This run uses the ASAP7 PDK with modified .lib files. The gates' delay, capacitance and power values were changed, so the results differ from those of the original ASAP7. The other PDK files (.lef, .gds, wire RC) are unchanged.

File: config.mk
export PLATFORM = asap7
export DESIGN_NAME = div_seq_ctrl
export DESIGN_NICKNAME = d
export VERILOG_FILES = /design/src/rtl/div_pkg.sv /design/src/rtl/div_sign_fix.sv /design/src/rtl/div_seq_ctrl.sv
export SDC_FILE = /design/constraint.sdc
export NUM_CORES = 1
export LEC_CHECK = 0
export BUFFER_PORTS_ARGS = -buffer_cell BUFx2_ASAP7_75t_R
export CAP_MARGIN = 20
export CORE_ASPECT_RATIO = 2
export CORE_UTILIZATION = 57
export CORNER = TC
export CTS_CLUSTER_SIZE = 30
export DETAILED_ROUTE_END_ITERATION = 7
export GPL_ROUTABILITY_DRIVEN = 0
export MAX_ROUTING_LAYER = M5
export PLACE_DENSITY = 0.82
export SETUP_SLACK_MARGIN = 50.0
export SLEW_MARGIN = 15
export SYNTH_ARGS = -nofsm -noshare
export SYNTH_HDL_FRONTEND = slang
export SYNTH_SLANG_ARGS = --single-unit
export TC_NLDM_LIB_FILES = /design/modified/asap7sc7p5t_AO_RVT_TT_nldm_211120.lib /design/modified/asap7sc7p5t_INVBUF_RVT_TT_nldm_220122.lib /design/modified/asap7sc7p5t_OA_RVT_TT_nldm_211120.lib /design/modified/asap7sc7p5t_SIMPLE_RVT_TT_nldm_211120.lib /design/modified/asap7sc7p5t_SEQ_RVT_TT_nldm_220123.lib
File: constraint.sdc
# times in ps, capacitances in fF
create_clock -name clk -period 719 [get_ports clk]
set_clock_uncertainty 5 [all_clocks]
set_input_delay 215.7 -clock clk [delete_from_list [all_inputs] [get_ports clk]]
set_output_delay 215.7 -clock clk [all_outputs]
set_load 2 [all_outputs]
File: src/rtl/div_pkg.sv
// Shared types and constants for the sequential divider controller.
package div_pkg;
    localparam int WIDTH_DEFAULT = 32;
    localparam logic [WIDTH_DEFAULT-1:0] DIV0_QUOTIENT = '1;
    // Settle counter must hold SETTLE_CYCLES-1 for the full 1..15 range.
    localparam int CNT_W = 4;

    typedef enum logic [1:0] {
        IDLE,
        SETTLE,
        FIXUP
    } div_state_e;
endpackage

File: src/rtl/div_sign_fix.sv
// Conditional two's-complement: result = sel ? -value : value.
module div_sign_fix #(
    parameter int WIDTH = 32
) (
    input  logic [WIDTH-1:0] value,
    input  logic             sel,
    output logic [WIDTH-1:0] result
);
    assign result = sel ? (~value + WIDTH'(1)) : value;
endmodule

File: src/rtl/div_seq_ctrl.sv
// Start/settle/fixup controller around the combinational unsigned divider core.
// Optional macro DIV_ZERO_TRAP_EN adds div_zero_trap and suppresses hi/lo writes on divide-by-zero.
module div_seq_ctrl
    import div_pkg::*;
#(
    parameter int WIDTH         = WIDTH_DEFAULT,
    parameter int SETTLE_CYCLES = 4
) (
    input  logic             clk,
    input  logic             rst_n,
    input  logic             start,
    input  logic             is_signed,
    input  logic [WIDTH-1:0] dividend,
    input  logic [WIDTH-1:0] divisor,
    output logic [WIDTH-1:0] core_q,
    output logic [WIDTH-1:0] core_m,
    input  logic [WIDTH-1:0] core_quotient,
    input  logic [WIDTH-1:0] core_remainder,
    output logic             busy,
    output logic             done,
    output logic [WIDTH-1:0] hi,
    output logic [WIDTH-1:0] lo,
    output logic             div_zero
`ifdef DIV_ZERO_TRAP_EN
    ,
    output logic             div_zero_trap
`endif
);
    div_state_e       state, state_nxt;
    logic [CNT_W-1:0] cnt;
    logic             sgn_op, neg_dvd, neg_dvs, zero_op;
    logic [WIDTH-1:0] quo_cap, rem_cap;
    logic [WIDTH-1:0] dvd_mag, dvs_mag, quo_fix, rem_fix, rem_src;
    logic             accept, capture, finish;

    div_sign_fix #(.WIDTH(WIDTH)) u_dvd_mag (
        .value(dividend), .sel(is_signed & dividend[WIDTH-1]), .result(dvd_mag));
    div_sign_fix #(.WIDTH(WIDTH)) u_dvs_mag (
        .value(divisor), .sel(is_signed & divisor[WIDTH-1]), .result(dvs_mag));

    // On divide-by-zero the remainder path re-signs core_q, which restores the original dividend.
    assign rem_src = zero_op ? core_q : rem_cap;

    div_sign_fix #(.WIDTH(WIDTH)) u_quo_fix (
        .value(quo_cap), .sel(sgn_op & (neg_dvd ^ neg_dvs)), .result(quo_fix));
    div_sign_fix #(.WIDTH(WIDTH)) u_rem_fix (
        .value(rem_src), .sel(sgn_op & neg_dvd), .result(rem_fix));

    always_ff @(posedge clk) begin
        if (!rst_n) state <= IDLE;
        else        state <= state_nxt;
    end

    always_comb begin
        state_nxt = state;
        accept    = 1'b0;
        capture   = 1'b0;
        finish    = 1'b0;
        unique case (state)
            IDLE: begin
                accept = start;
                if (start) state_nxt = SETTLE;
            end
            SETTLE: begin
                capture = (cnt == '0);
                if (cnt == '0) state_nxt = FIXUP;
            end
            FIXUP: begin
                finish    = 1'b1;
                state_nxt = IDLE;
            end
            default: state_nxt = IDLE;
        endcase
    end

    assign busy = (state != IDLE);

    always_ff @(posedge clk) begin
        if (!rst_n) begin
            cnt      <= '0;
            sgn_op   <= 1'b0;
            neg_dvd  <= 1'b0;
            neg_dvs  <= 1'b0;
            zero_op  <= 1'b0;
            quo_cap  <= '0;
            rem_cap  <= '0;
            core_q   <= '0;
            core_m   <= '0;
            hi       <= '0;
            lo       <= '0;
            done     <= 1'b0;
            div_zero <= 1'b0;
`ifdef DIV_ZERO_TRAP_EN
            div_zero_trap <= 1'b0;
`endif
        end else begin
            done <= 1'b0;
`ifdef DIV_ZERO_TRAP_EN
            div_zero_trap <= 1'b0;
`endif
            if (accept) begin
                sgn_op   <= is_signed;
                neg_dvd  <= dividend[WIDTH-1];
                neg_dvs  <= divisor[WIDTH-1];
                zero_op  <= (divisor == '0);
                core_q   <= dvd_mag;
                core_m   <= dvs_mag;
                cnt      <= CNT_W'(SETTLE_CYCLES - 1);
                div_zero <= 1'b0;
            end
            if (state == SETTLE && cnt != '0) cnt <= cnt - CNT_W'(1);
            if (capture) begin
                quo_cap <= core_quotient;
                rem_cap <= core_remainder;
            end
            if (finish) begin
                done     <= 1'b1;
                div_zero <= zero_op;
                if (zero_op) begin
`ifdef DIV_ZERO_TRAP_EN
                    div_zero_trap <= 1'b1;
`else
                    lo <= DIV0_QUOTIENT;
                    hi <= rem_fix;
`endif
                end else begin
                    lo <= quo_fix;
                    hi <= rem_fix;
                end
            end
        end
    end
endmodule

File: asap7_excerpts/config.mk
# From asap7/config.mk (excerpt)
# The design's config.mk overrides what is set with ?=.
export DONT_USE_CELLS          = *x1p*_ASAP7* *xp*_ASAP7*
export DONT_USE_CELLS          += SDF* ICG*
export IO_PLACER_H             ?= M4
export IO_PLACER_V             ?= M5
export MIN_ROUTING_LAYER       ?= M2
export MIN_CLK_ROUTING_LAYER   ?= M4
export MAX_ROUTING_LAYER       ?= M7
File: asap7_excerpts/tech.lef
# From asap7/lef/asap7_tech_1x_201209.lef (excerpt)
LAYER M1
  TYPE ROUTING ;
  DIRECTION VERTICAL ;
  PITCH 0.036 ;
  WIDTH 0.018 ;
END M1
LAYER M2
  TYPE ROUTING ;
  DIRECTION HORIZONTAL ;
  WIDTH 0.018 ;
  PITCH 0.045 0.036 ;
END M2
LAYER M3
  TYPE ROUTING ;
  DIRECTION VERTICAL ;
  PITCH 0.036 ;
  WIDTH 0.018 ;
END M3
LAYER M4
  TYPE ROUTING ;
  DIRECTION HORIZONTAL ;
  PITCH 0.048 ;
  WIDTH 0.024 ;
END M4
LAYER M5
  TYPE ROUTING ;
  DIRECTION VERTICAL ;
  PITCH 0.048 ;
  WIDTH 0.024 ;
END M5
LAYER M6
  TYPE ROUTING ;
  DIRECTION HORIZONTAL ;
  PITCH 0.064 ;
  WIDTH 0.032 ;
END M6
LAYER M7
  TYPE ROUTING ;
  DIRECTION VERTICAL ;
  PITCH 0.064 ;
  WIDTH 0.032 ;
  TYPE ROUTING ;
  DIRECTION VERTICAL ;
END M7
# From asap7/lef/asap7sc7p5t_28_R_1x_220121a.lef (excerpt)
SITE asap7sc7p5t
  CLASS CORE ;
  SIZE 0.054 BY 0.270 ;
END asap7sc7p5t
File: asap7_excerpts/setRC.tcl
# From asap7/setRC.tcl (excerpt)
# kohm/um and fF/um, for estimates until the routed wires are extracted.
set_layer_rc -layer M2 -resistance 4.62311E-02 -capacitance 1.84542E-01
set_layer_rc -layer M3 -resistance 3.63251E-02 -capacitance 1.53955E-01
set_layer_rc -layer M4 -resistance 2.03083E-02 -capacitance 1.89434E-01
set_layer_rc -layer M5 -resistance 1.93005E-02 -capacitance 1.71593E-01
set_layer_rc -layer M6 -resistance 1.18619E-02 -capacitance 1.76146E-01
set_layer_rc -layer M7 -resistance 1.25311E-02 -capacitance 1.47030E-01
set_wire_rc -signal -resistance 3.23151E-02 -capacitance 1.73323E-01
set_wire_rc -clock -resistance 5.13971E-02 -capacitance 1.44549E-01
File: asap7_excerpts/modified/cells.lib
/* modified .lib: these are not the original PDK's values */
/* Excerpt of the modified library that the flow read. It holds, for a selection of cell families,
   the type with the most total area after synthesis of run 1. Some cells of the worst setup path
   after layout of run 1 are included. Some of that path's arcs have their delay table, with only
   the index points near the path's slews and loads. Further tables are examples, with their first
   few index points only. All files have the units and conditions of the first. Other cells,
   attributes and tables are omitted. */
/* /design/modified/asap7sc7p5t_AO_RVT_TT_nldm_211120.lib (modified) */
library (asap7sc7p5t_AO_RVT_TT_nldm_211120) {
  delay_model : table_lookup;
  capacitive_load_unit (1,ff);
  leakage_power_unit : "1pW";
  time_unit : "1ps";
  voltage_unit : "1V";
  nom_voltage : 0.7;
  lu_table_template (delay_template_7x7_x1) {
    variable_1 : input_net_transition;
    variable_2 : total_output_net_capacitance;
  }
  cell (AO21x1_ASAP7_75t_R) {
    area : 0.08748;
    leakage_power () {
      value : 71.5865;
    }
    pin (Y) {
      direction : output;
      function : "(A1 * A2) + (B)";
      timing () {
        related_pin : "A1";
        timing_sense : positive_unate;
        timing_type : combinational;
        cell_rise (delay_template_7x7_x1) {
          index_1 ("5, 10");
          index_2 ("0.72, 1.44, 2.88");
          values ( \
            "20.5308, 24.5604, 31.8827", \
            "21.895, 25.9227, 33.2383" \
          );
        }
      }
    }
    pin (A1) {
      direction : input;
      capacitance : 0.483742;
      rise_capacitance : 0.483742;
      fall_capacitance : 0.476307;
    }
    pin (A2) {
      direction : input;
      capacitance : 0.495917;
      rise_capacitance : 0.495917;
      fall_capacitance : 0.495561;
    }
    pin (B) {
      direction : input;
      capacitance : 0.496541;
      rise_capacitance : 0.491124;
      fall_capacitance : 0.496541;
    }
  }
}
/* /design/modified/asap7sc7p5t_INVBUF_RVT_TT_nldm_220122.lib (modified) */
library (asap7sc7p5t_INVBUF_RVT_TT_nldm_211120) {
  lu_table_template (delay_template_7x7_x1) {
    variable_1 : input_net_transition;
    variable_2 : total_output_net_capacitance;
  }
  power_lut_template (power_template_7x7_x1) {
    variable_1 : input_transition_time;
    variable_2 : total_output_net_capacitance;
  }
  cell (BUFx2_ASAP7_75t_R) {
    area : 0.0729;
    leakage_power () {
      value : 55.9347;
    }
    pin (Y) {
      direction : output;
      function : "A";
      timing () {
        related_pin : "A";
        timing_sense : positive_unate;
        timing_type : combinational;
        cell_rise (delay_template_7x7_x1) {
          index_1 ("40, 80, 160");
          index_2 ("1.44, 2.88, 5.76");
          values ( \
            "48.0746, 54.0096, 64.5938", \
            "60.8574, 66.9691, 77.6301", \
            "77.691, 84.3375, 95.173" \
          );
        }
      }
      internal_power () {
        related_pin : "A";
        rise_power (power_template_7x7_x1) {
          index_1 ("5, 10");
          index_2 ("1.44, 2.88");
          values ( \
            "0.114703, 0.120189", \
            "0.112298, 0.117328" \
          );
        }
      }
    }
    pin (A) {
      direction : input;
      capacitance : 0.502222;
      rise_capacitance : 0.502222;
      fall_capacitance : 0.502176;
    }
  }
  cell (INVx1_ASAP7_75t_R) {
    area : 0.04374;
    leakage_power () {
      value : 31.2069;
    }
    pin (Y) {
      direction : output;
      function : "!A";
      timing () {
        related_pin : "A";
        timing_sense : negative_unate;
        timing_type : combinational;
        cell_rise (delay_template_7x7_x1) {
          index_1 ("5, 10, 20");
          index_2 ("0.72, 1.44, 2.88");
          values ( \
            "8.35765, 11.9079, 18.8464", \
            "10.5262, 14.0552, 20.9486", \
            "14.0278, 18.475, 25.6092" \
          );
        }
      }
    }
    pin (A) {
      direction : input;
      capacitance : 0.712917;
      rise_capacitance : 0.712917;
      fall_capacitance : 0.712594;
    }
  }
}
/* /design/modified/asap7sc7p5t_OA_RVT_TT_nldm_211120.lib (modified) */
library (asap7sc7p5t_OA_RVT_TT_nldm_211120) {
  lu_table_template (delay_template_7x7_x1) {
    variable_1 : input_net_transition;
    variable_2 : total_output_net_capacitance;
  }
  power_lut_template (power_template_7x7_x1) {
    variable_1 : input_transition_time;
    variable_2 : total_output_net_capacitance;
  }
  cell (OA211x2_ASAP7_75t_R) {
    area : 0.11664;
    leakage_power () {
      value : 79.223;
    }
    pin (Y) {
      direction : output;
      function : "(A1 * B * C) + (A2 * B * C)";
      timing () {
        related_pin : "A1";
        timing_sense : positive_unate;
        timing_type : combinational;
        cell_rise (delay_template_7x7_x1) {
          index_1 ("5, 10");
          index_2 ("1.44, 2.88");
          values ( \
            "35.4269, 41.0649", \
            "37.3244, 42.9695" \
          );
        }
      }
      internal_power () {
        related_pin : "C";
        when : "(!A1 * A2 * B)";
        rise_power (power_template_7x7_x1) {
          index_1 ("5, 10");
          index_2 ("1.44, 2.88, 5.76");
          values ( \
            "0.105822, 0.109298, 0.113739", \
            "0.104713, 0.108267, 0.113014" \
          );
        }
      }
    }
    pin (A1) {
      direction : input;
      capacitance : 0.439283;
      rise_capacitance : 0.434811;
      fall_capacitance : 0.439283;
    }
    pin (A2) {
      direction : input;
      capacitance : 0.465217;
      rise_capacitance : 0.464986;
      fall_capacitance : 0.465217;
    }
    pin (B) {
      direction : input;
      capacitance : 0.354431;
      rise_capacitance : 0.354431;
      fall_capacitance : 0.348794;
    }
    pin (C) {
      direction : input;
      capacitance : 0.364009;
      rise_capacitance : 0.364009;
      fall_capacitance : 0.35627;
    }
  }
}
/* /design/modified/asap7sc7p5t_SIMPLE_RVT_TT_nldm_211120.lib (modified) */
library (asap7sc7p5t_SIMPLE_RVT_TT_nldm_211120) {
  lu_table_template (delay_template_7x7_x1) {
    variable_1 : input_net_transition;
    variable_2 : total_output_net_capacitance;
  }
  cell (AND2x2_ASAP7_75t_R) {
    area : 0.08748;
    leakage_power () {
      value : 67.4037;
    }
    pin (Y) {
      direction : output;
      function : "(A * B)";
      timing () {
        related_pin : "A";
        timing_sense : positive_unate;
        timing_type : combinational;
        cell_rise (delay_template_7x7_x1) {
          index_1 ("5, 10");
          index_2 ("1.44, 2.88");
          values ( \
            "27.8627, 33.0005", \
            "29.5995, 34.7218" \
          );
        }
      }
    }
    pin (A) {
      direction : input;
      capacitance : 0.44466;
      rise_capacitance : 0.44466;
      fall_capacitance : 0.432495;
    }
    pin (B) {
      direction : input;
      capacitance : 0.484216;
      rise_capacitance : 0.483943;
      fall_capacitance : 0.484216;
    }
  }
  cell (NAND2x1_ASAP7_75t_R) {
    area : 0.08748;
    leakage_power () {
      value : 43.793;
    }
    pin (Y) {
      direction : output;
      function : "(!A) + (!B)";
      timing () {
        related_pin : "B";
        timing_sense : negative_unate;
        timing_type : combinational;
        cell_rise (delay_template_7x7_x1) {
          index_1 ("80, 160");
          index_2 ("1.44, 2.88, 5.76");
          values ( \
            "37.1428, 49.2301, 67.6178", \
            "51.1726, 67.7871, 93.3145" \
          );
        }
      }
    }
    pin (A) {
      direction : input;
      capacitance : 0.891165;
      rise_capacitance : 0.891165;
      fall_capacitance : 0.858574;
    }
    pin (B) {
      direction : input;
      capacitance : 0.891298;
      rise_capacitance : 0.889959;
      fall_capacitance : 0.891298;
    }
  }
  cell (NOR2x1_ASAP7_75t_R) {
    area : 0.08748;
    leakage_power () {
      value : 45.1345;
    }
    pin (Y) {
      direction : output;
      function : "(!A * !B)";
      timing () {
        related_pin : "A";
        timing_sense : negative_unate;
        timing_type : combinational;
        cell_rise (delay_template_7x7_x1) {
          index_1 ("5, 10, 20");
          index_2 ("0.72, 1.44, 2.88");
          values ( \
            "18.5173, 24.1151, 35.1427", \
            "21.5173, 27.1592, 38.2442", \
            "26.2803, 32.5584, 43.7028" \
          );
        }
      }
    }
    pin (A) {
      direction : input;
      capacitance : 0.951292;
      rise_capacitance : 0.915556;
      fall_capacitance : 0.951292;
    }
    pin (B) {
      direction : input;
      capacitance : 0.966321;
      rise_capacitance : 0.966321;
      fall_capacitance : 0.963974;
    }
  }
  cell (OR3x1_ASAP7_75t_R) {
    area : 0.08748;
    leakage_power () {
      value : 47.4175;
    }
    pin (Y) {
      direction : output;
      function : "(A) + (B) + (C)";
      timing () {
        related_pin : "A";
        timing_sense : positive_unate;
        timing_type : combinational;
        cell_rise (delay_template_7x7_x1) {
          index_1 ("5, 10, 20");
          index_2 ("0.72, 1.44, 2.88");
          values ( \
            "16.4978, 20.2926, 27.5041", \
            "18.5757, 22.3633, 29.5862", \
            "22.1407, 25.9375, 33.1683" \
          );
        }
      }
    }
    pin (A) {
      direction : input;
      capacitance : 0.774877;
      rise_capacitance : 0.774877;
      fall_capacitance : 0.77213;
    }
    pin (B) {
      direction : input;
      capacitance : 0.724511;
      rise_capacitance : 0.709683;
      fall_capacitance : 0.724511;
    }
    pin (C) {
      direction : input;
      capacitance : 0.724886;
      rise_capacitance : 0.708675;
      fall_capacitance : 0.724886;
    }
  }
  cell (XOR2x2_ASAP7_75t_R) {
    area : 0.16038;
    leakage_power () {
      value : 98.1109;
    }
    pin (Y) {
      direction : output;
      function : "(A * !B) + (!A * B)";
      timing () {
        related_pin : "A";
        timing_sense : positive_unate;
        timing_type : combinational;
        when : "!B";
        cell_rise (delay_template_7x7_x1) {
          index_1 ("5, 10");
          index_2 ("1.44, 2.88, 5.76");
          values ( \
            "37.4037, 43.7472, 54.6189", \
            "39.3624, 45.7016, 56.5731" \
          );
        }
      }
    }
    pin (A) {
      direction : input;
      capacitance : 0.95767;
      rise_capacitance : 0.872713;
      fall_capacitance : 0.95767;
    }
    pin (B) {
      direction : input;
      capacitance : 1.01091;
      rise_capacitance : 1.01091;
      fall_capacitance : 1.00291;
    }
  }
}
/* /design/modified/asap7sc7p5t_SEQ_RVT_TT_nldm_220123.lib (modified) */
library (asap7sc7p5t_SEQ_RVT_TT_nldm_220123) {
  lu_table_template (delay_template_7x7) {
    variable_1 : input_net_transition;
    variable_2 : total_output_net_capacitance;
  }
  power_lut_template (passive_power_template_7x1) {
    variable_1 : input_transition_time;
  }
  cell (DFFHQNx1_ASAP7_75t_R) {
    area : 0.2916;
    leakage_power () {
      value : 80.4079;
    }
    pin (QN) {
      direction : output;
      function : "IQN";
      timing () {
        related_pin : "CLK";
        timing_sense : non_unate;
        timing_type : rising_edge;
        cell_fall (delay_template_7x7) {
          index_1 ("10, 20, 40");
          index_2 ("11.52, 23.04");
          values ( \
            "99.3605, 139.82", \
            "102.839, 143.292", \
            "108.823, 149.265" \
          );
        }
      }
    }
    pin (CLK) {
      direction : input;
      capacitance : 0.621904;
      rise_capacitance : 0.621552;
      fall_capacitance : 0.621904;
      internal_power () {
        when : "(!D * !QN)";
        fall_power (passive_power_template_7x1) {
          index_1 ("5, 10");
          values ( \
            "0.52793, 0.524773" \
          );
        }
      }
    }
    pin (D) {
      direction : input;
      capacitance : 0.732057;
      rise_capacitance : 0.732057;
      fall_capacitance : 0.727975;
    }
    ff (IQN,IQNN) {
      clocked_on : "CLK";
      next_state : "!D";
    }
  }
}
# results with the modified .lib
# Cells and area after synthesis of run 1, for the excerpt's cell types
# synth_cells_by_type
cell,n,total_area_um2
DFFHQNx1,204,59.486
BUFx2,220,16.038
OA211x2,129,15.047
XOR2x2,62,9.944
NAND2x1,97,8.486
AO21x1,87,7.611
INVx1,157,6.867
AND2x2,66,5.774
OR3x1,55,4.811
NOR2x1,23,2.012
types not in the excerpt (24),428,47.808
all cells,1528,183.883

# Worst setup path after layout of run 1, arc by arc
# Extracted parasitics: loads include the wires, and delays are computed at the effective capacitance, not at the whole load.
# layout_path_start
path_kind,reg-to-output
launch_clock_arrival_ps,149.2
# layout_path_arcs
cell,arc,edges,input_wire_delay_ps,in_slew_ps,output_load_fF,cell_delay_ps,out_arrival_ps
DFFHQNx1,CLK -> QN,rise -> fall,0.0,30.2,13.76,111.3,260.5
NAND2x1,B -> Y,fall -> rise,2.5,118.7,4.49,70.1,333.0
BUFx2,A -> Y,rise -> rise,0.8,85.1,2.36,65.8,399.6
# layout_path_end
t_arrival_ps,399.9
required_ps,498.3
setup_slack_ps,98.4

# results with the modified .lib
==> impl_metrics.sql, run 1 <==
INSERT INTO impl_metrics (metric_group, metric, value, unit) VALUES
('run_status', 'outcome', 'finished, final reports clean', ''),
('placement', 'placed_cells', '1759', ''),
('logic_synthesis', 'synth_cell_types', '34', ''),
('clock_network', 'cts-resized-gates', '0', ''),
('route', 'dr_total_vias', '13357', ''),
('clock_network', 'worst_skew_pair_latency', '150', 'ps'),
('timing', 'final_min_period_over_clock_period', '86.3', '%'),
('worst_setup_path', 'r2r_slack', '159', 'ps'),
('route', 'wire_per_inst', '2.34', 'µm'),
('global_route', 'globalRouteOverflowTotal', '0', ''),
('timing', 'setup_viol_count_final', '0', ''),
('logic_synthesis', 'syn_avg_cell_area', '0.120', 'µm²'),
('worst_setup_path', 'crit_path_max_fanout', '18', ''),
('clock_network', 'cts_buffer_depth', '3', ''),
('floorplanning', 'top_level_ports', '263', ''),
('run', 'max-cap-violations', '0', ''),
('logic_synthesis', 'async_flop_share', '0', '%'),
('timing', 'finalWorstPathRequiredPeriod', '621', 'ps'),
('logic_synthesis', 'synth_top_area_cell', 'DFFHQNx1', ''),
('clock_network', 'cts.hold.buffers_added', '0', ''),
('route', 'viasPerCell', '7.50', ''),
('min_path', 'holdCritPathClass', 'reg2reg', ''),
('min_path', 'min_path_cells', '2', ''),
('timing', 'timing.fmax', '1610', 'MHz'),
('clock_network', 'cts-buffers-inserted', '13', ''),
('global_route', 'pin_count_of_the_biggest_net_entering_global_routing', '82', ''),
('floorplanning', 'die-area', '403', 'µm²'),
('logic_synthesis', 'yosys_top_cell_area_share', '32.4', '%'),
('worst_setup_path', 'worstReg2RegStart', 'zero_op$_SDFFE_PN0P_', ''),
('timing', 'slew_headroom', '22.2', '%'),
('route', 'violation_count_after_the_first_detailed_routing_iteration', '354', ''),
('clock_network', 'path_clk_slew', '31', 'ps'),
('power_and_ir_drop', 'power.ir.vdd_worst', '1.51', 'mV'),
('worst_setup_path', 'critical_path_class', 'reg2out', ''),
('floorplanning', 'fp.dieH', '27.4', 'µm'),
('min_path', 'worst_hold_path.endpoint', 'hi[11]$_SDFFE_PN0P_', ''),
('global_route', 'first_pass_grt_wire_length', '6.34', 'mm'),
('worst_setup_path', 'worst_r2r_endpoint', 'hi[27]$_SDFFE_PN0P_', ''),
('worst_setup_path', 'worst_setup_path_start_kind', 'register', ''),
('placement', 'port_buffer_count', '262', ''),
('placement', 'detailedPlacementHpwl', '3.22', 'mm'),
('layout', 'layout-area-overhead-vs-synth', '7.60', '%'),
('timing', 'grt_setup_unrepaired', 'false', ''),
('route', 'routed_wl', '4.17', 'mm'),
('clock_network', 'clock_tree_from_tritoncts', 'built', ''),
('floorplanning', 'core_area', '317', 'µm²'),
('logic_synthesis', 'synth.top_cells.by_area', 'DFFHQNx1 (32%), BUFx2 (8.7%), OA211x2 (8.2%)', ''),
('logic_synthesis', 'number_of_instances_in_the_synthesized_netlist', '1528', ''),
('clock_network', 'sinks_on_the_clock_net', '204', ''),
('layout', 'num-nets-final', '1722', ''),
('logic_synthesis', 'synth-warning-count', '1', ''),
('route', 'detailedRoute.firstPassIterationCount', '4', ''),
('worst_setup_path', 'worst-endpoint-required', '498', 'ps'),
('min_path', 'timing.hold.worst.start', 'hi[11]$_SDFFE_PN0P_', ''),
('timing', 'setup_tns', '0', 'ps'),
('power_and_ir_drop', 'power_leakage', '82.4', 'nW'),
('floorplanning', 'floorplan.die.width', '14.7', 'µm'),
('logic_synthesis', 'synth_seq_area_share', '32.4', '%'),
('power_and_ir_drop', 'pwr_density_cell', '4280', 'nW/µm²'),
('logic_synthesis', 'synth_flop_cell', 'DFFHQNx1', ''),
('clock_network', 'clock-root-buffer', 'BUFx8', ''),
('worst_setup_path', 'arrival', '400', 'ps'),
('clock_network', 'postCtsSetupRepairBufs', '0', ''),
('global_route', 'grt_util_overall', '15.8', '%'),
('worst_setup_path', 'critical_path.endpoint_type', 'primary output', ''),
('logic_synthesis', 'post_synth_most_frequent_cells', 'BUFx2 (220), DFFHQNx1 (204), INVx1 (157)', ''),
('layout', 'diodes', '0', ''),
('logic_synthesis', 'synth_fp_nets', '1660', ''),
('clock_network', 'htree_levels', '1', ''),
('logic_synthesis', 'postSynthRegisterBits', '204', ''),
('logic_synthesis', 'syn_area', '184', 'µm²'),
('timing', 'finalHoldViolCount', '0', ''),
('route', 'drt.antenna.violating_nets', '0', ''),
('route', 'post-route-drc-count', '0', ''),
('global_route', 'grt_pass1_vias', '12329', ''),
('layout', 'post_route_cells_drive_above_1_share', '49.0', '%'),
('layout', 'fin_cells', '1781', ''),
('worst_setup_path', 'worst_r2r_path_depth', '7', ''),
('logic_synthesis', 'synth.most_common_cell', 'BUFx2', ''),
('floorplanning', 'initial_core_util', '58.0', '%'),
('timing', 'tightestPinTransition', '249', 'ps'),
('timing', 'slew_viol_final', '0', ''),
('floorplanning', 'placementRows', '93', '');
==> through the flow <==
stage                     hold slack [ps]  setup WS, ps  utilization [%]  cell area, µm²  total power (W)
after floorplan                      69.4          78.3                -             184         0.000594
after global placement               70.7          47.3             60.8             193         0.000630
after detailed placement             72.0          44.3             60.8             193         0.000633
after CTS                            71.9          99.9             62.3             198         0.000845
after global routing                 73.9          84.6             62.4             198         0.000869
final                                71.8          98.4             62.4             198         0.000846
==> per-layer routing <==
metal	part of all wire (%)	track usage [%]	routed length [µm]	vias up
M1	-	-	-	5224
M2	34	25.2	1430	7158
M3	52	27.0	2180	852
M4	10	3.41	437	123
M5	3.1	2.84	131	0
M6	0	-	0	0
M7	0	-	0	-
==> report_power, final <==
| part | switching [W] | total, W | internal, W |
|---|---|---|---|
| sequential | 0.0000238 | 0.000368 | 0.000344 |
| clock | 0.000135 | 0.000224 | 0.0000886 |
| combinational | 0.000132 | 0.000254 | 0.000122 |
| total | 0.000291 | 0.000846 | 0.000555 |
==> worst max-delay path by stage <==
stage                                          to  cells past startpoint  slack [ps]                   from
after global routing                         busy                      2          85  state[0]$_SDFFE_PN0P_
after CTS                                    busy                      2         100  state[0]$_SDFFE_PN0P_
after global placement    core_q[31]$_SDFFE_PN0P_                      7          47            dividend[2]
after floorplan           core_m[24]$_SDFFE_PN0P_                      8          78             divisor[4]
final                                        busy                      2          98  state[0]$_SDFFE_PN0P_
after detailed placement  core_q[31]$_SDFFE_PN0P_                      7          44            dividend[2]
==> worst max-delay path, stage by stage, from the launching register on <==
cell and delay, ps:
DFFHQNx1 111, NAND2x1 70, BUFx2 66
==> cell families (layout without fill, tap and decap cells) <==
group	after synthesis	in the layout	share of synthesized area [%]
compound gates	420	420	25.4
xor+xnor	92	92	8.02
buf+inv	386	453	12.9
simple gates	426	426	21.3
flops	204	204	32.4
==> area by class of cell <==
| class | count | area [µm²] |
|---|---|---|
| inverters | 157 | 6.88 |
| fillers | 1639 | 119 |
| well taps | 186 | 5.42 |
| repair buffers | 276 | 20.8 |
| clock inverters | 1 | 0.0729 |
| flip-flops and latches | 204 | 59.5 |
| clock buffers | 19 | 4.61 |
| multi-input cells | 938 | 101 |
==> flip-flops by register name, indices dropped and copies added (netlist names), 2 cells and up <==
signal   flops
core_q      32
core_m      32
quo_cap     32
cnt          4
lo          32
rem_cap     32
hi          32
state        2
==> layout by cell type, fill, tap and decap left out, drive strengths merged, types with 7 or more instances in the layout <==
cell type  synthesis  final
AND2              66     66
AND3              55     55
AND4              30     30
AND5              13     13
AO21              87     87
AO31              10     10
AO32              11     11
AOI21             16     16
AOI211             7      7
BUF              229    295
DFFHQN           204    204
INV              157    158
NAND2             97     97
NOR2              24     24
OA21             133    133
OA211            129    129
OAI21             14     14
OR2               50     50
OR3               55     55
OR4               18     18
OR5               14     14
XNOR2             30     30
XOR2              62     62
(Power assumes the default switching activity.)
==> run 2: changes to the inputs <==
Clock period 719 ps to 670 ps, I/O delays scaled along.
# results with the modified .lib
==> run 2 against run 1 <==
Non-clock buffer count up 5. Setup slack worse by 26 ps. Via count shrank 1.4%. Utilization hardly changed. Global-route usage shrank 0.62 points. Hold slack got worse by 2.4 ps.
==> impl_metrics.sql, run 2 (synthesized netlist as in run 1, its figures left out) <==
INSERT INTO impl_metrics (metric_group, metric, value, unit) VALUES
('clock_network', 'sinks_on_the_clock_net', '204', ''),
('worst_setup_path', 'critical_path.endpoint_type', 'primary output', ''),
('worst_setup_path', 'arrival', '392', 'ps'),
('layout', 'mostFrequentLayoutCell', 'BUFx2', ''),
('placement', 'port_buffer_count', '262', ''),
('route', 'routed_wl', '4.03', 'mm'),
('clock_network', 'htree_levels', '1', ''),
('timing', 'finalWorstSetupSlack', '72.4', 'ps'),
('clock_network', 'cts-buffers-inserted', '13', ''),
('timing', 'timing.fmax', '1670', 'MHz'),
('timing', 'setup_viol_count_final', '0', ''),
('layout', 'leading_cell_types_in_the_layout_fill_and_taps_excluded', 'BUFx2 (261), DFFHQNx1 (204), INVx1 (156), OA21x2 (133), OA211x2 (129)', ''),
('timing', 'final_min_period_over_clock_period', '89.2', '%'),
('layout', 'diodes', '0', ''),
('timing', 'slew_headroom', '22.4', '%'),
('clock_network', 'cts-resized-gates', '0', ''),
('floorplanning', 'floorplan.die.width', '14.7', 'µm'),
('worst_setup_path', 'worst_setup_path_start_kind', 'register', ''),
('placement', 'dpl_cell_area', '193', 'µm²'),
('worst_setup_path', 'critical_path_class', 'reg2out', ''),
('route', 'wire_per_inst', '2.26', 'µm'),
('placement', 'dp_worst_setup_slack', '24.1', 'ps'),
('clock_network', 'clock_tree_from_tritoncts', 'built', ''),
('global_route', 'grt_pass1_vias', '12269', ''),
('clock_network', 'clock-root-buffer', 'BUFx8', ''),
('floorplanning', 'core_area', '317', 'µm²'),
('run', 'max-cap-violations', '0', ''),
('layout', 'multi_input_comb_area', '101', 'µm²'),
('timing', 'setup_tns', '0', 'ps'),
('route', 'detailedRoute.firstPassIterationCount', '4', ''),
('layout', 'layout-area-overhead-vs-synth', '7.59', '%'),
('clock_network', 'worst_skew_pair_latency', '151', 'ps'),
('layout', 'final_core_area_utilization', '62.4', '%'),
('route', 'violation_count_after_the_first_detailed_routing_iteration', '272', ''),
('clock_network', 'postCtsSetupRepairBufs', '0', ''),
('min_path', 'holdCritPathClass', 'reg2reg', ''),
('layout', 'post_route_cells_drive_above_1_share', '49.2', '%'),
('worst_setup_path', 'crit_path_max_fanout', '17', ''),
('route', 'dr_total_vias', '13175', ''),
('layout', 'num-nets-final', '1727', ''),
('global_route', 'pin_count_of_the_biggest_net_entering_global_routing', '98', ''),
('global_route', 'first_pass_grt_wire_length', '6.14', 'mm'),
('worst_setup_path', 'critical_path.slowest_cell', 'BUFx3', ''),
('clock_network', 'cts.hold.buffers_added', '0', ''),
('floorplanning', 'placementRows', '93', ''),
('placement', 'detailedPlacementHpwl', '3.12', 'mm'),
('layout', 'number_of_inserted_filler_cells_in_the_final_layout', '1688', ''),
('layout', 'sequential_standard_cell_area', '59.5', 'µm²'),
('run_status', 'outcome', 'finished, final reports clean', ''),
('global_route', 'globalRouteOverflowTotal', '0', ''),
('floorplanning', 'die-area', '403', 'µm²'),
('clock_network', 'cts_buffer_depth', '3', ''),
('route', 'drt.antenna.violating_nets', '0', ''),
('power_and_ir_drop', 'pwr_density_cell', '4550', 'nW/µm²'),
('timing', 'slew_viol_final', '0', ''),
('timing', 'grt_setup_unrepaired', 'false', ''),
('layout', 'finish.instance_area', '198', 'µm²'),
('worst_setup_path', 'critical-path-max-stage-delay', '62', 'ps'),
('timing', 'tightestPinTransition', '248', 'ps'),
('timing', 'finalHoldViolCount', '0', ''),
('timing', 'finalWorstPathRequiredPeriod', '598', 'ps'),
('floorplanning', 'initial_core_util', '58.0', '%'),
('floorplanning', 'top_level_ports', '263', ''),
('layout', 'fin_cells', '1785', ''),
('placement', 'placed_cells', '1766', ''),
('power_and_ir_drop', 'power.ir.vdd_worst', '1.76', 'mV'),
('worst_setup_path', 'worst-endpoint-required', '464', 'ps'),
('route', 'viasPerCell', '7.38', ''),
('power_and_ir_drop', 'power_leakage', '82.5', 'nW'),
('global_route', 'grt_util_overall', '15.2', '%'),
('floorplanning', 'fp.dieH', '27.4', 'µm'),
('worst_setup_path', 'cp_cell_sequence', 'BUFx3 -> NAND2x1 -> BUFx2', ''),
('clock_network', 'path_clk_slew', '34', 'ps'),
('route', 'post-route-drc-count', '0', '');
[run 2: changes by cell type in the layout (fill, tap and decap cells not counted)]
cell	change
BUFx5	-2
BUFx10	-1
OR3x1	-1
BUFx6f	-4
INVx5	+1
OR3x2	+1
BUFx3	+9
INVx4	+1
[run 2: stage by stage]
step	power [W]	hold WS, ps
3_5_place_dp	0.000678	70.8
5_1_grt	0.000926	73.8
4_1_cts	0.000901	70.4
6_report	0.000900	69.4
2_1_floorplan	0.000638	69.4
3_3_place_gp	0.000675	70.2
[run 2: final cells by class]
| type | instances | share of cell area (%) |
|---|---|---|
| clock buffer | 16 | 2.11 |
| clock inverter | 3 | 0.133 |
| inverter | 157 | 3.48 |
| multi-input combinational | 938 | 50.9 |
| sequential | 204 | 30.1 |
| tap | 186 | 2.74 |
| timing repair buffer | 281 | 10.6 |
[run 2: final timing paths]
| path | startpoint | end | slack [ps] | cells past startpoint |
|---|---|---|---|---|
| setup reg to reg | zero_op$_SDFFE_PN0P_ | hi[27]$_SDFFE_PN0P_ | 95 | 7 |
| hold / removal | hi[19]$_SDFFE_PN0P_ | hi[19]$_SDFFE_PN0P_ | 69 | 2 |
| hold reg to reg | hi[19]$_SDFFE_PN0P_ | hi[19]$_SDFFE_PN0P_ | 69 | 2 |
| setup / recovery | state[0]$_SDFFE_PN0P_ | busy | 72 | 3 |
[run 2: critical path, delay by kind of cell (launching register included)]
family / cells / cell delay (ps)
buf+inv: 2 / 124
flops: 1 / 62
simple gates: 1 / 54
[run 2: report_power, final]
group	internal (W)	switching [W]
sequential	0.000369	0.0000245
combinational	0.000130	0.000141
clock	0.0000878	0.000147
total	0.000587	0.000312
[run 2: layer usage]
layer / wire, µm / up-vias / global-route usage (%)
M7: 0 / - / -
M6: 0 / 0 / -
M1: - / 5233 / -
M5: 170 / 0 / 3.61
M2: 1390 / 7008 / 24.3
M4: 433 / 133 / 3.67
M3: 2030 / 801 / 24.9
